===== src/rtl/mem_port_arbiter_if.sv =====
// Memory-side bus of the unified-memory arbiter: request/ack handshake plus
// address, write data and read data.
interface mem_port_arbiter_if;
  logic        req;
  logic        we;
  logic [31:0] addr;
  logic [31:0] wdata;
  logic [31:0] rdata;
  logic        ack;

  modport master (output req, output we, output addr, output wdata,
                  input  rdata, input  ack);
  modport slave  (input  req, input  we, input  addr, input  wdata,
                  output rdata, output ack);
endinterface


===== src/rtl/mem_port_arbiter.sv =====
// Shares one single-port memory between instruction fetch and data access:
// arbitration, variable-latency handshake, timeout abort and pipeline stall.
module mem_port_arbiter #(
  parameter int TIMEOUT = 64,
  parameter int FAIR    = 0
) (
  input  logic        clk_i,
  input  logic        rst_i,
  input  logic        if_req_i,
  input  logic [31:0] if_addr_i,
  output logic [31:0] if_rdata_o,
  output logic        if_valid_o,
  input  logic        dm_req_i,
  input  logic        dm_we_i,
  input  logic [31:0] dm_addr_i,
  input  logic [31:0] dm_wdata_i,
  output logic [31:0] dm_rdata_o,
  output logic        dm_valid_o,
  output logic        stall_o,
  output logic        timeout_o,
  mem_port_arbiter_if.master mem
);

  typedef enum logic [1:0] {IDLE, BUSY_I, BUSY_D, RESP} state_t;

  localparam logic       SIDE_IF = 1'b0;
  localparam logic       SIDE_DM = 1'b1;
  localparam logic [7:0] TO_LAST = 8'(TIMEOUT - 1);

  state_t      state_q, state_d;
  logic        last_q, last_d;
  logic [7:0]  cnt_q, cnt_d;
  logic        req_q, req_d;
  logic        we_q, we_d;
  logic [31:0] addr_q, addr_d;
  logic [31:0] wdata_q, wdata_d;
  logic [31:0] if_rdata_q, if_rdata_d;
  logic [31:0] dm_rdata_q, dm_rdata_d;
  logic        timeout_q, timeout_d;

  logic elig_if, elig_dm, gnt_dm, gnt_if;

  // A side whose valid is pulsing this cycle is masked, so the other side
  // can be granted in the RESP cycle and neither starves.
  assign elig_if = if_req_i & ~if_valid_o;
  assign elig_dm = dm_req_i & ~dm_valid_o;
  assign gnt_dm  = elig_dm & (~elig_if | (FAIR == 0) | (last_q == SIDE_IF));
  assign gnt_if  = elig_if & ~gnt_dm;

  assign stall_o = elig_if | elig_dm;

  always_ff @(posedge clk_i or negedge rst_i) begin
    if (!rst_i) begin
      state_q    <= IDLE;
      last_q     <= SIDE_IF;
      cnt_q      <= '0;
      req_q      <= 1'b0;
      we_q       <= 1'b0;
      addr_q     <= '0;
      wdata_q    <= '0;
      if_rdata_q <= '0;
      dm_rdata_q <= '0;
      timeout_q  <= 1'b0;
    end else begin
      state_q    <= state_d;
      last_q     <= last_d;
      cnt_q      <= cnt_d;
      req_q      <= req_d;
      we_q       <= we_d;
      addr_q     <= addr_d;
      wdata_q    <= wdata_d;
      if_rdata_q <= if_rdata_d;
      dm_rdata_q <= dm_rdata_d;
      timeout_q  <= timeout_d;
    end
  end

  always_comb begin
    state_d    = state_q;
    last_d     = last_q;
    cnt_d      = cnt_q;
    req_d      = req_q;
    we_d       = we_q;
    addr_d     = addr_q;
    wdata_d    = wdata_q;
    if_rdata_d = if_rdata_q;
    dm_rdata_d = dm_rdata_q;
    timeout_d  = timeout_q;
    case (state_q)
      IDLE, RESP: begin
        state_d = IDLE;
        if (gnt_dm) begin
          state_d = BUSY_D;
          last_d  = SIDE_DM;
          cnt_d   = '0;
          req_d   = 1'b1;
          we_d    = dm_we_i;
          addr_d  = dm_addr_i & ~32'h3;
          wdata_d = dm_wdata_i;
        end else if (gnt_if) begin
          state_d = BUSY_I;
          last_d  = SIDE_IF;
          cnt_d   = '0;
          req_d   = 1'b1;
          we_d    = 1'b0;
          addr_d  = if_addr_i & ~32'h3;
          wdata_d = '0;
        end
      end
      BUSY_I, BUSY_D: begin
        cnt_d = cnt_q + 8'd1;
        if (mem.ack) begin
          state_d = RESP;
          req_d   = 1'b0;
          if (state_q == BUSY_I)  if_rdata_d = mem.rdata;
          else if (!we_q)         dm_rdata_d = mem.rdata;
        end else if (cnt_q == TO_LAST) begin
          state_d   = RESP;
          req_d     = 1'b0;
          timeout_d = 1'b1;
          if (state_q == BUSY_I)  if_rdata_d = '0;
          else if (!we_q)         dm_rdata_d = '0;
        end
      end
      default: state_d = IDLE;
    endcase
  end

  always_comb begin
    if_valid_o = (state_q == RESP) & (last_q == SIDE_IF);
    dm_valid_o = (state_q == RESP) & (last_q == SIDE_DM);
  end

  assign if_rdata_o = if_rdata_q;
  assign dm_rdata_o = dm_rdata_q;
  assign timeout_o  = timeout_q;
  assign mem.req    = req_q;
  assign mem.we     = we_q;
  assign mem.addr   = addr_q;
  assign mem.wdata  = wdata_q;

endmodule


===== src/flat_wrapper.sv =====
// flat-port wrapper written by rule: the top's interface ports become plain ports
module mem_port_arbiter_flat 
#(
  parameter int TIMEOUT = 64,
  parameter int FAIR    = 0
)
  (clk_i, rst_i, if_req_i, if_addr_i, if_rdata_o, if_valid_o, dm_req_i, dm_we_i, dm_addr_i, dm_wdata_i, dm_rdata_o, dm_valid_o, stall_o, timeout_o, mem_req, mem_we, mem_addr, mem_wdata, mem_rdata, mem_ack);
  mem_port_arbiter_if mem_i ();
  input  logic clk_i;
  input  logic rst_i;
  input  logic if_req_i;
  input  logic [31:0] if_addr_i;
  output logic [31:0] if_rdata_o;
  output logic if_valid_o;
  input  logic dm_req_i;
  input  logic dm_we_i;
  input  logic [31:0] dm_addr_i;
  input  logic [31:0] dm_wdata_i;
  output logic [31:0] dm_rdata_o;
  output logic dm_valid_o;
  output logic stall_o;
  output logic timeout_o;
  output wire logic [$bits(mem_i.req)-1:0] mem_req;
  output wire logic [$bits(mem_i.we)-1:0] mem_we;
  output wire logic [$bits(mem_i.addr)-1:0] mem_addr;
  output wire logic [$bits(mem_i.wdata)-1:0] mem_wdata;
  input wire logic [$bits(mem_i.rdata)-1:0] mem_rdata;
  input wire logic [$bits(mem_i.ack)-1:0] mem_ack;
  assign mem_req = mem_i.req;
  assign mem_we = mem_i.we;
  assign mem_addr = mem_i.addr;
  assign mem_wdata = mem_i.wdata;
  assign mem_i.rdata = mem_rdata;
  assign mem_i.ack = mem_ack;
  mem_port_arbiter #(.TIMEOUT(TIMEOUT), .FAIR(FAIR)) u_core (.clk_i(clk_i), .rst_i(rst_i), .if_req_i(if_req_i), .if_addr_i(if_addr_i), .if_rdata_o(if_rdata_o), .if_valid_o(if_valid_o), .dm_req_i(dm_req_i), .dm_we_i(dm_we_i), .dm_addr_i(dm_addr_i), .dm_wdata_i(dm_wdata_i), .dm_rdata_o(dm_rdata_o), .dm_valid_o(dm_valid_o), .stall_o(stall_o), .timeout_o(timeout_o), .mem(mem_i));
endmodule

===== config.mk =====
export PLATFORM = ihp-sg13g2
export DESIGN_NAME = mem_port_arbiter_flat
export DESIGN_NICKNAME = d
export VERILOG_FILES = /design/src/rtl/mem_port_arbiter_if.sv /design/src/rtl/mem_port_arbiter.sv /design/src/flat_wrapper.sv
export SDC_FILE = /design/constraint.sdc
export NUM_CORES = 1
export LEC_CHECK = 0
export BUFFER_PORTS_ARGS = -buffer_cell sg13g2_buf_2
export CAP_MARGIN = 20
export CORE_ASPECT_RATIO = 2
export CORE_UTILIZATION = 51
export CTS_BUF_LIST = sg13g2_buf_8
export DETAILED_ROUTE_END_ITERATION = 8
export GPL_TIMING_DRIVEN = 0
export HOLD_SLACK_MARGIN = 0.08
export PLACE_DENSITY = 0.81
export SETUP_SLACK_MARGIN = 0.2
export SYNTH_ARGS = -nofsm -noshare
export SYNTH_HDL_FRONTEND = slang
export SYNTH_SLANG_ARGS = --single-unit
export TNS_END_PERCENT = 20

===== constraint.sdc =====
create_clock -name clk_i -period 1.7 [get_ports clk_i]
set_clock_uncertainty 0.1 [all_clocks]
set_input_delay 0.085 -clock clk_i [delete_from_list [all_inputs] [get_ports clk_i]]
set_output_delay 0.085 -clock clk_i [all_outputs]
set_load 0.1 [all_outputs]

==> out/metrics.cfg, run 1 <==
[run_status]
status=finished with violations
violations=max-fanout violations

[floorplan]
ios=268
die_y_um=243.6
die_x_um=139.3
core_um2=21160
rows=54
start_util_pct=52.45
dieArea_um2=33940
tap_cells=0

[sta]
max_slew_margin_pct=86.77
rsz0062_at_grt=yes
setup_violations=0
drv_fanout=1
post-route-period-util_pct=90.74
worstMarginPinSlew_ns=0.3316
finalCriticalPeriod_ns=1.543
fmax_mhz=648.2
report.final.hold_viol_count=0
finalMaxSlewViolations=0

[place]
dp_hpwl_mm=22.43
dpl_cell_area_um2=13820
portBuffers=261
gp_congestion=0.6016

[clocking]
clk_latency_ns=0.30
cts_tree=built
max-clock-path-buffers=3
cts_buffers=49
cts.clk_slew.worst_paths_ns=0.03
cts_sinks=140
cts_root_buffer=buf_8
h-tree-depth=5

[cells_and_area]
num_antenna_cells=0
layout-area-overhead-vs-synth_pct=59.01
utilization_pct=83.40
stdcell_area_um2=17650
fin_nets=1178
layout-drive-gt1-share_pct=35.20

[synth]
ys_seq_area_share_pct=61.79
syn_inst=533
synth_warnings=1
ys_seq_elements=140
syn-cell-area_um2=11100
avgSynthCellArea_um2=20.83
synthDistinctLibCells=29

[critical_path]
crit_required_ns=1.78
critPathLaunchType=flip-flop
r2r_slack_ns=0.16
endpoint_kind=flip-flop
worstPathCellList=and2_2 > a21o_1 > buf_8 > mux2_1 > dlygate4sd3_1 > mux2_1
crit_buf_inv=2
critPathKind=reg -> reg
cpLargestDelayFamily=buffers and inverters
arrival_ns=1.62
reg2reg_depth=6
cp_common_cell=mux2_1
crit_slowest_cell=dlygate4sd3_1
regToRegEndpoint=u_core.mem.addr[31]$_DFFE_PN0P_
crit_path_max_fanout=4
timing.rr.start=u_core.state_q[0]$_DFFE_PN0P_
max_stage_delay_ns=0.43

[route]
via_count=6751
ant_nets=0
routed_wirelength_mm=39.64
wire_per_inst_um=37.61
first_pass_iters=4
drcViolationCount=0
vias_per_cell=6.405
drt_iter0_drc=648

[global_route]
track_usage_pct=15.03
grt-busiest-layer=Metal2
grt_antenna_before_repair=0
grt_max_degree=17
use_metal4_pct=2.093
metal3_usage_pct=21.16
metal2_usage_pct=39.42
globalRouteOverflowTotal=0
first_global_vias=6555
grt_pass1_wl_mm=54.67

[power]
vdd_ir_drop_max_mv=15.57
p_leak_nw=440.1
p_per_area_nw_per_um2=1120
total_power_mw=19.78

[min_path]
hold_depth=6
hold_path_end=u_core.mem.wdata[1]$_DFFE_PN0P_
min_from=dm_req_i
hold_path.class=in -> reg

[flow_run]
drv.max_cap_violation_count=0

==> layout make-up <==
class | instances | area [um2]
clock buffer | 49 | 1156
buffer | 36 | 557.0
multi-input combinational | 284 | 3329
timing repair buffer | 459 | 5264
tie | 2 | 14.52
clock inverter | 12 | 65.32
sequential | 140 | 6868
inverter | 72 | 397.4
fill | 598 | 3513
==> cell usage in the layout (no fill, tap or decap), types with 36 or more instances in the layout <==
cell type,instances
mux2_1,62
a22oi_1,36
buf_1,53
buf_8,66
dfrbpq_1,135
inv_1,83
buf_2,280
a21o_1,36
dlygate4sd3_1,130
o21ai_1,44
==> through the flow <==
step / hold WS (ns) / setup WS (ns) / std cells / TNS (ns)
floorplan: 0.08057 / 0.2270 / 534 / 0
global placement: 0.1513 / -0.3621 / 795 / -44.26
detailed placement: 0.1556 / -0.08287 / 842 / -1.019
CTS: 0.1004 / 0.1307 / 1040 / 0
global route: 0.1869 / 0.1023 / 1054 / 0
finish: 0.1863 / 0.1574 / 1054 / 0
==> layer usage <==
metal	routed length (um)	vias up
Metal2	19670	3327
Metal1	-	2934
Metal4	3703	4
Metal5	26	-
Metal3	16240	486
==> registers in the layout, summed over array words and instances (netlist names) <==
register           cells
u_core.state_q         2
u_core.last_q          1
u_core.timeout_o       1
u_core.cnt_q           8
u_core.mem.addr       30
u_core.mem.we          1
u_core.mem.wdata      32
u_core.mem.req         1
u_core.dm_rdata_o     32
u_core.if_rdata_o     32
==> power by group <==
part	internal [mW]	switching (mW)
Clock	2.13	1.16
Sequential	6.49	0.621
Combinational	2.59	6.79
==> cell usage after synthesis (all sizes together) <==
cell type	count	area, um2
a21o	36	457.2
a21oi	5	50.80
a22oi	36	390.5
and2	35	317.5
and4	1	14.52
buf	36	518.9
dfrbpq	140	6858
inv	72	391.9
mux2	62	1125
nand2	34	246.8
nand2b	3	27.22
nand3	6	54.43
nand3b	2	25.40
nand4	3	32.66
nor2	7	50.80
nor4	2	32.66
o21ai	44	399.2
or2	3	27.22
or3	1	12.70
or4	1	14.52
tielo	1	7.258
xnor2	2	29.03
xor2	1	14.52
==> worst max path at each step <==
stage                                  start                                to  slack [ns]  cells past startpoint
3_5_place_dp       u_core.last_q$_DFFE_PN0P_  u_core.mem.wdata[15]$_DFFE_PN0P_       -0.08                     10
3_3_place_gp                           rst_i  u_core.mem.wdata[16]$_DFFE_PN0P_       -0.36                      1
2_1_floorplan  u_core.state_q[0]$_DFFE_PN0P_                           stall_o        0.23                      4
5_1_grt        u_core.state_q[1]$_DFFE_PN0P_      u_core.timeout_o$_DFFE_PN0P_        0.10                      6
4_1_cts        u_core.state_q[1]$_DFFE_PN0P_                           stall_o        0.13                      7
6_report       u_core.state_q[0]$_DFFE_PN0P_   u_core.mem.addr[31]$_DFFE_PN0P_        0.16                      6
==> logic make-up (layout without fill, tap and decap cells) <==
| family | Yosys count | count (layout) | share of synthesized area, % |
|---|---|---|---|
| flip-flops | 140 | 140 | 61.79 |
| XOR/XNOR | 3 | 3 | 0.3923 |
| buffers and inverters | 108 | 628 | 8.206 |
| AO/OA/AOI/OAI | 121 | 121 | 11.69 |
| multiplexers | 62 | 62 | 10.14 |
| other | 1 | 2 | 0.06539 |
| AND/OR/NAND/NOR | 98 | 98 | 7.716 |
==> worst min-delay path: stages <==
cell and delay [ns]:
buf_2 0.09, inv_1 0.07, a21oi_1 0.05, buf_2 0.11, a22oi_1 0.10, inv_1 0.05
==> repair_timing <==
action	4_1_cts	5_1_grt
resized for setup	12	50
setup buffers	7	11
hold buffers	130	0
endpoints found under the setup margin	91	128
pin swaps	3	4
cloned	0	0
endpoints found under the hold margin	135	0
(Power assumes the default switching activity.)
==> inputs of run 2 (changes only) <==
--- a/config.mk
+++ b/config.mk
@@ -13,6 +13,7 @@
 export DETAILED_ROUTE_END_ITERATION = 8
 export GPL_TIMING_DRIVEN = 0
 export HOLD_SLACK_MARGIN = 0.08
+export MAX_ROUTING_LAYER = Metal4
 export PLACE_DENSITY = 0.81
 export SETUP_SLACK_MARGIN = 0.2
 export SYNTH_ARGS = -nofsm -noshare
==> out/metrics.cfg, run 2 (synthesized netlist as in run 1, its figures left out) <==
[critical_path]
critPathLaunchType=flip-flop
endpoint_kind=flip-flop
arrival_ns=1.59
critPathKind=reg -> reg
crit_required_ns=1.78
worstPathCellList=and2_2 > a21o_1 > buf_8 > mux2_1 > dlygate4sd3_1 > mux2_1
max_stage_delay_ns=0.42
crit_path_max_fanout=4
crit_slowest_cell=dlygate4sd3_1
cp_common_cell=mux2_1

[sta]
report.final.hold_viol_count=0
setup_slack_ns=0.1904
max_slew_margin_pct=86.66
whs_ns=0.1702
fmax_mhz=662.4
setup_violations=0
worstMarginPinSlew_ns=0.3344
finalCriticalPeriod_ns=1.510
post-route-period-util_pct=88.80
finalMaxSlewViolations=0
drv_fanout=1
rsz0062_at_grt=yes

[clocking]
cts_root_buffer=buf_8
cts_buffers=49
h-tree-depth=5
cts.clk_slew.worst_paths_ns=0.03
cts_sinks=140
cts_tree=built
clk_latency_ns=0.30
max-clock-path-buffers=3

[cells_and_area]
fillerInstances=619
stdcell_area_um2=17660
num_antenna_cells=0
layout-drive-gt1-share_pct=35.29
final_cell_mix=buf_2 (282), dfrbpq_1 (135), dlygate4sd3_1 (130)
fin_nets=1178
layout_commonest_cell=buf_2
final_cells=1054
regArea_um2=6868
layout-area-overhead-vs-synth_pct=59.06
utilization_pct=83.43
multiInputGateArea_um2=3329

[run_status]
status=finished with violations
violations=max-fanout violations

[power]
vdd_ir_drop_max_mv=15.47
p_leak_nw=435.6
p_per_area_nw_per_um2=1122

[route]
first_pass_iters=4
wire_per_inst_um=37.82
routed_wirelength_mm=39.86
via_count=6815
drt_iter0_drc=634
ant_nets=0
vias_per_cell=6.466
drcViolationCount=0

[min_path]
hold_path.class=in -> reg

[place]
dp_hpwl_mm=22.43
pre_cts_slack_ns=-0.08287
dp.cells=842
gp_congestion=0.7572
portBuffers=261
dpl_cell_area_um2=13820

[global_route]
globalRouteOverflowTotal=0
first_global_vias=6566
grt_pass1_wl_mm=54.85
track_usage_pct=20.91
grt_antenna_before_repair=0
grt_max_degree=17

[floorplan]
dieArea_um2=33940
die_y_um=243.6
tap_cells=0
start_util_pct=52.45
core_um2=21160
rows=54
die_x_um=139.3
ios=268

[flow_run]
drv.max_cap_violation_count=0

-- run 2: cell count changes in the layout (fill, tap and decap cells not counted) --
cell,delta
buf_1,-1
buf_2,+2
buf_4,-2
buf_8,+1
-- run 2: repair_timing --
action                     CTS  global route
setup buffers                7            11
setup endpoints to repair   91           122
hold endpoints to repair   135             0
hold buffers               130             0
gates resized for setup     12            51
pin swaps                    3             5
-- run 2: final cells by class --
type,instances,area share [%]
Buffer,36,3.237
Clock buffer,49,6.546
Clock inverter,12,0.3700
Inverter,72,2.251
Multi-Input combinational cell,284,18.86
Sequential cell,140,38.90
Tie cell,2,0.08221
Timing Repair Buffer,459,29.76
-- run 2: through the flow --
step / total power, mW / setup TNS [ns]
3_5_place_dp: 15.48 / -1.019
3_3_place_gp: 15.19 / -44.26
5_1_grt: 20.30 / 0
6_report: 19.81 / 0
2_1_floorplan: 13.49 / 0
4_1_cts: 18.99 / 0
-- run 2: path summary, 6_finish.rpt --
kind	slack, ns	depth (start not counted)	to	startpoint
min in group asynchronous	0.47	3	u_core.if_rdata_o[21]$_DFFE_PN0P_	rst_i
min reg2reg	0.20	2	u_core.dm_rdata_o[28]$_DFFE_PN0P_	u_core.dm_rdata_o[28]$_DFFE_PN0P_
min	0.17	6	u_core.mem.wdata[31]$_DFFE_PN0P_	dm_req_i
max	0.19	6	u_core.mem.addr[31]$_DFFE_PN0P_	u_core.state_q[0]$_DFFE_PN0P_
max in group asynchronous	0.20	6	u_core.dm_rdata_o[25]$_DFFE_PN0P_	rst_i
max reg2reg	0.19	6	u_core.mem.addr[31]$_DFFE_PN0P_	u_core.state_q[0]$_DFFE_PN0P_
-- run 2: layer usage --
| metal | wire length, um | track usage (%) | vias up |
|---|---|---|---|
| Metal5 | 0 | - | - |
| Metal1 | - | - | 2933 |
| Metal4 | 3587 | 1.996 | 0 |
| Metal2 | 20030 | 39.57 | 3399 |
| Metal3 | 16240 | 21.10 | 483 |
-- run 2: worst max-delay path: cells and delay by family, from the launching register on --
kind | cells | cell delay [ns]
buf+inv | 2 | 0.53
mux | 2 | 0.30
flops | 1 | 0.20
compound gates | 1 | 0.16
simple gates | 1 | 0.12
-- run 2: report_power, final --
part           switching [mW]  internal, mW
sequential              0.628          6.49
combinational            6.80          2.59
clock                    1.17          2.13
total                    8.60          11.2
==> inputs of run 3 (changes only) <==
--- a/config.mk
+++ b/config.mk
@@ -7,14 +7,15 @@
 export LEC_CHECK = 0
 export BUFFER_PORTS_ARGS = -buffer_cell sg13g2_buf_2
 export CAP_MARGIN = 20
+export CELL_PAD_IN_SITES_DETAIL_PLACEMENT = 1
+export CELL_PAD_IN_SITES_GLOBAL_PLACEMENT = 1
 export CORE_ASPECT_RATIO = 2
-export CORE_UTILIZATION = 51
+export CORE_UTILIZATION = 40
 export CTS_BUF_LIST = sg13g2_buf_8
 export DETAILED_ROUTE_END_ITERATION = 8
 export GPL_TIMING_DRIVEN = 0
-export HOLD_SLACK_MARGIN = 0.08
 export MAX_ROUTING_LAYER = Metal4
-export PLACE_DENSITY = 0.81
+export PLACE_DENSITY = 0.8
 export SETUP_SLACK_MARGIN = 0.2
 export SYNTH_ARGS = -nofsm -noshare
 export SYNTH_HDL_FRONTEND = slang
==> out/metrics.cfg, run 3 (synthesized netlist as in run 1, its figures left out) <==
[flow_run]
drv.max_cap_violation_count=0

[critical_path]
r2r_slack_ns=0.18
arrival_ns=1.59
cpLargestDelayFamily=buffers and inverters
worstPathCellList=and4_1 > buf_8 > nand4_1 > buf_1 > buf_2 > a21oi_2 > buf_8 > buf_16 > buf_16 > o21ai_1
timing.rr.start=u_core.cnt_q[3]$_DFFE_PN0P_
reg2reg_depth=10
regToRegEndpoint=u_core.dm_rdata_o[14]$_DFFE_PN0P_
crit_buf_inv=6
endpoint_kind=flip-flop
max_stage_delay_ns=0.22
crit_required_ns=1.76
crit_slowest_cell=dfrbpq_1
crit_path_max_fanout=8
critPathKind=reg -> reg
critPathLaunchType=flip-flop

[global_route]
grt_pass1_wl_mm=57.52
first_global_vias=6694
track_usage_pct=17.76
globalRouteOverflowTotal=0
grt_antenna_before_repair=0
grt_max_degree=17

[power]
p_int_mw=11.29
pwr-share-seq_pct=35.7
switchingPower_mw=8.576
p_leak_nw=643.1
netSwitchingFraction_pct=43.16
power_frac_comb_pct=47.8
vdd_ir_drop_max_mv=17.66
clockPowerShare_pct=16.5
p_per_area_nw_per_um2=1115

[min_path]
hold_path_end=u_core.dm_rdata_o[22]$_DFFE_PN0P_
min_from=u_core.dm_rdata_o[22]$_DFFE_PN0P_
hold_path.class=reg -> reg
hold_depth=2

[place]
dpl_cell_area_um2=13850
dp_hpwl_mm=24.74
portBuffers=261
gp_congestion=0.7637

[clocking]
cts_tree=built
h-tree-depth=5
cts_sinks=140
clk_latency_ns=0.30
cts_root_buffer=buf_8
max-clock-path-buffers=3
cts.clk_slew.worst_paths_ns=0.03
cts_buffers=49

[floorplan]
die_y_um=270.6
dieArea_um2=41340
die_x_um=152.8
rows=61
ios=268
tap_cells=0
core_um2=27010
start_util_pct=41.10

[route]
vias_per_cell=5.950
wire_per_inst_um=37.89
drcViolationCount=0
first_pass_iters=4
via_count=6337
ant_nets=0
drt_iter0_drc=415
routed_wirelength_mm=40.36

[cells_and_area]
fillerInstances=1599
layout-area-overhead-vs-synth_pct=60.46
fin_nets=1189
num_antenna_cells=0
layout_commonest_cell=buf_2
stdcell_area_um2=17810
layout-drive-gt1-share_pct=35.21
final_cell_mix=buf_2 (285), dfrbpq_1 (136), dlygate4sd3_1 (129)

[sta]
report.final.hold_viol_count=0
finalMaxSlewViolations=0
setup_tns_ns=0
rsz0062_at_grt=yes
fmax_mhz=657.2
worstMarginPinSlew_ns=0.3580
finalCriticalPeriod_ns=1.522
drv_fanout=1
setup_violations=0
post-route-period-util_pct=89.51
max_slew_margin_pct=85.72

[run_status]
status=finished with violations
violations=max-fanout violations

-- run 3: changes by cell type in the layout (fill, tap and decap cells not counted) --
cell,before,now
buf_16,5,9
dlygate4sd3_1,130,129
dfrbpq_2,5,4
buf_2,282,285
dfrbpq_1,135,136
buf_1,52,59
and2_1,34,35
buf_4,8,12
buf_8,67,61
and2_2,1,0
-- run 3: through the flow --
stage / power [mW] / setup slack (ns) / instances / hold WS, ns / utilization, %
2_1_floorplan: 13.49 / 0.2270 / 534 / 0.08057 / -
3_3_place_gp: 15.24 / -0.3970 / 795 / 0.1517 / 49.92
3_5_place_dp: 15.57 / -0.08737 / 846 / 0.1613 / 51.29
4_1_cts: 19.15 / 0.1443 / 1045 / 0.2049 / 64.20
5_1_grt: 20.48 / 0.1107 / 1065 / 0.2159 / 65.96
6_report: 19.87 / 0.1784 / 1065 / 0.2017 / 65.96
-- run 3: layer usage --
| layer | wire, um | track usage, % |
|---|---|---|
| Metal2 | 21540 | 33.40 |
| Metal3 | 17440 | 19.07 |
| Metal4 | 1377 | 0.3978 |
| Metal5 | 0 | - |
-- run 3: worst min-delay path, cell delays in order, from the launching register on --
cell,delay (ns)
dfrbpq_1,0.17
inv_1,0.04
o21ai_1,0.06
-- run 3: timing repair --
action,4_1_cts,5_1_grt
gates resized for setup,20,50
setup buffers,9,19
pin swaps,3,9
endpoints found under the setup margin,100,109
hold endpoints to repair,130,0
hold buffers,129,0
-- run 3: power groups by stage --
stage	combinational (mW)	sequential (mW)	clock, mW
4_1_cts	8.91	7.00	3.25
2_1_floorplan	2.05	11.4	0
3_5_place_dp	8.58	7.00	0
5_1_grt	9.84	7.18	3.45
3_3_place_gp	8.28	6.96	0
6_report	9.50	7.09	3.28
-- run 3: layout make-up --
cell class                 count  area [um2]  area share [%]
clock inverter                12       65.32          0.3667
multi-input combinational    284        3328           18.68
buffer                        36       611.5           3.433
timing repair buffer         470        5374           30.17
sequential                   140        6866           38.55
tie                            2       14.52         0.08149
inverter                      72       397.4           2.231
clock buffer                  49        1156           6.489
-- run 3: worst max path at each step --
stage,depth (start not counted),endpoint,from,slack [ns]
6_report,10,u_core.dm_rdata_o[14]$_DFFE_PN0P_,u_core.cnt_q[3]$_DFFE_PN0P_,0.18
5_1_grt,10,u_core.dm_rdata_o[14]$_DFFE_PN0P_,u_core.cnt_q[3]$_DFFE_PN0P_,0.11
2_1_floorplan,4,stall_o,u_core.state_q[0]$_DFFE_PN0P_,0.23
4_1_cts,8,u_core.if_rdata_o[4]$_DFFE_PN0P_,u_core.cnt_q[1]$_DFFE_PN0P_,0.14
3_3_place_gp,1,u_core.mem.wdata[15]$_DFFE_PN0P_,rst_i,-0.40
3_5_place_dp,10,u_core.mem.wdata[20]$_DFFE_PN0P_,u_core.last_q$_DFFE_PN0P_,-0.09
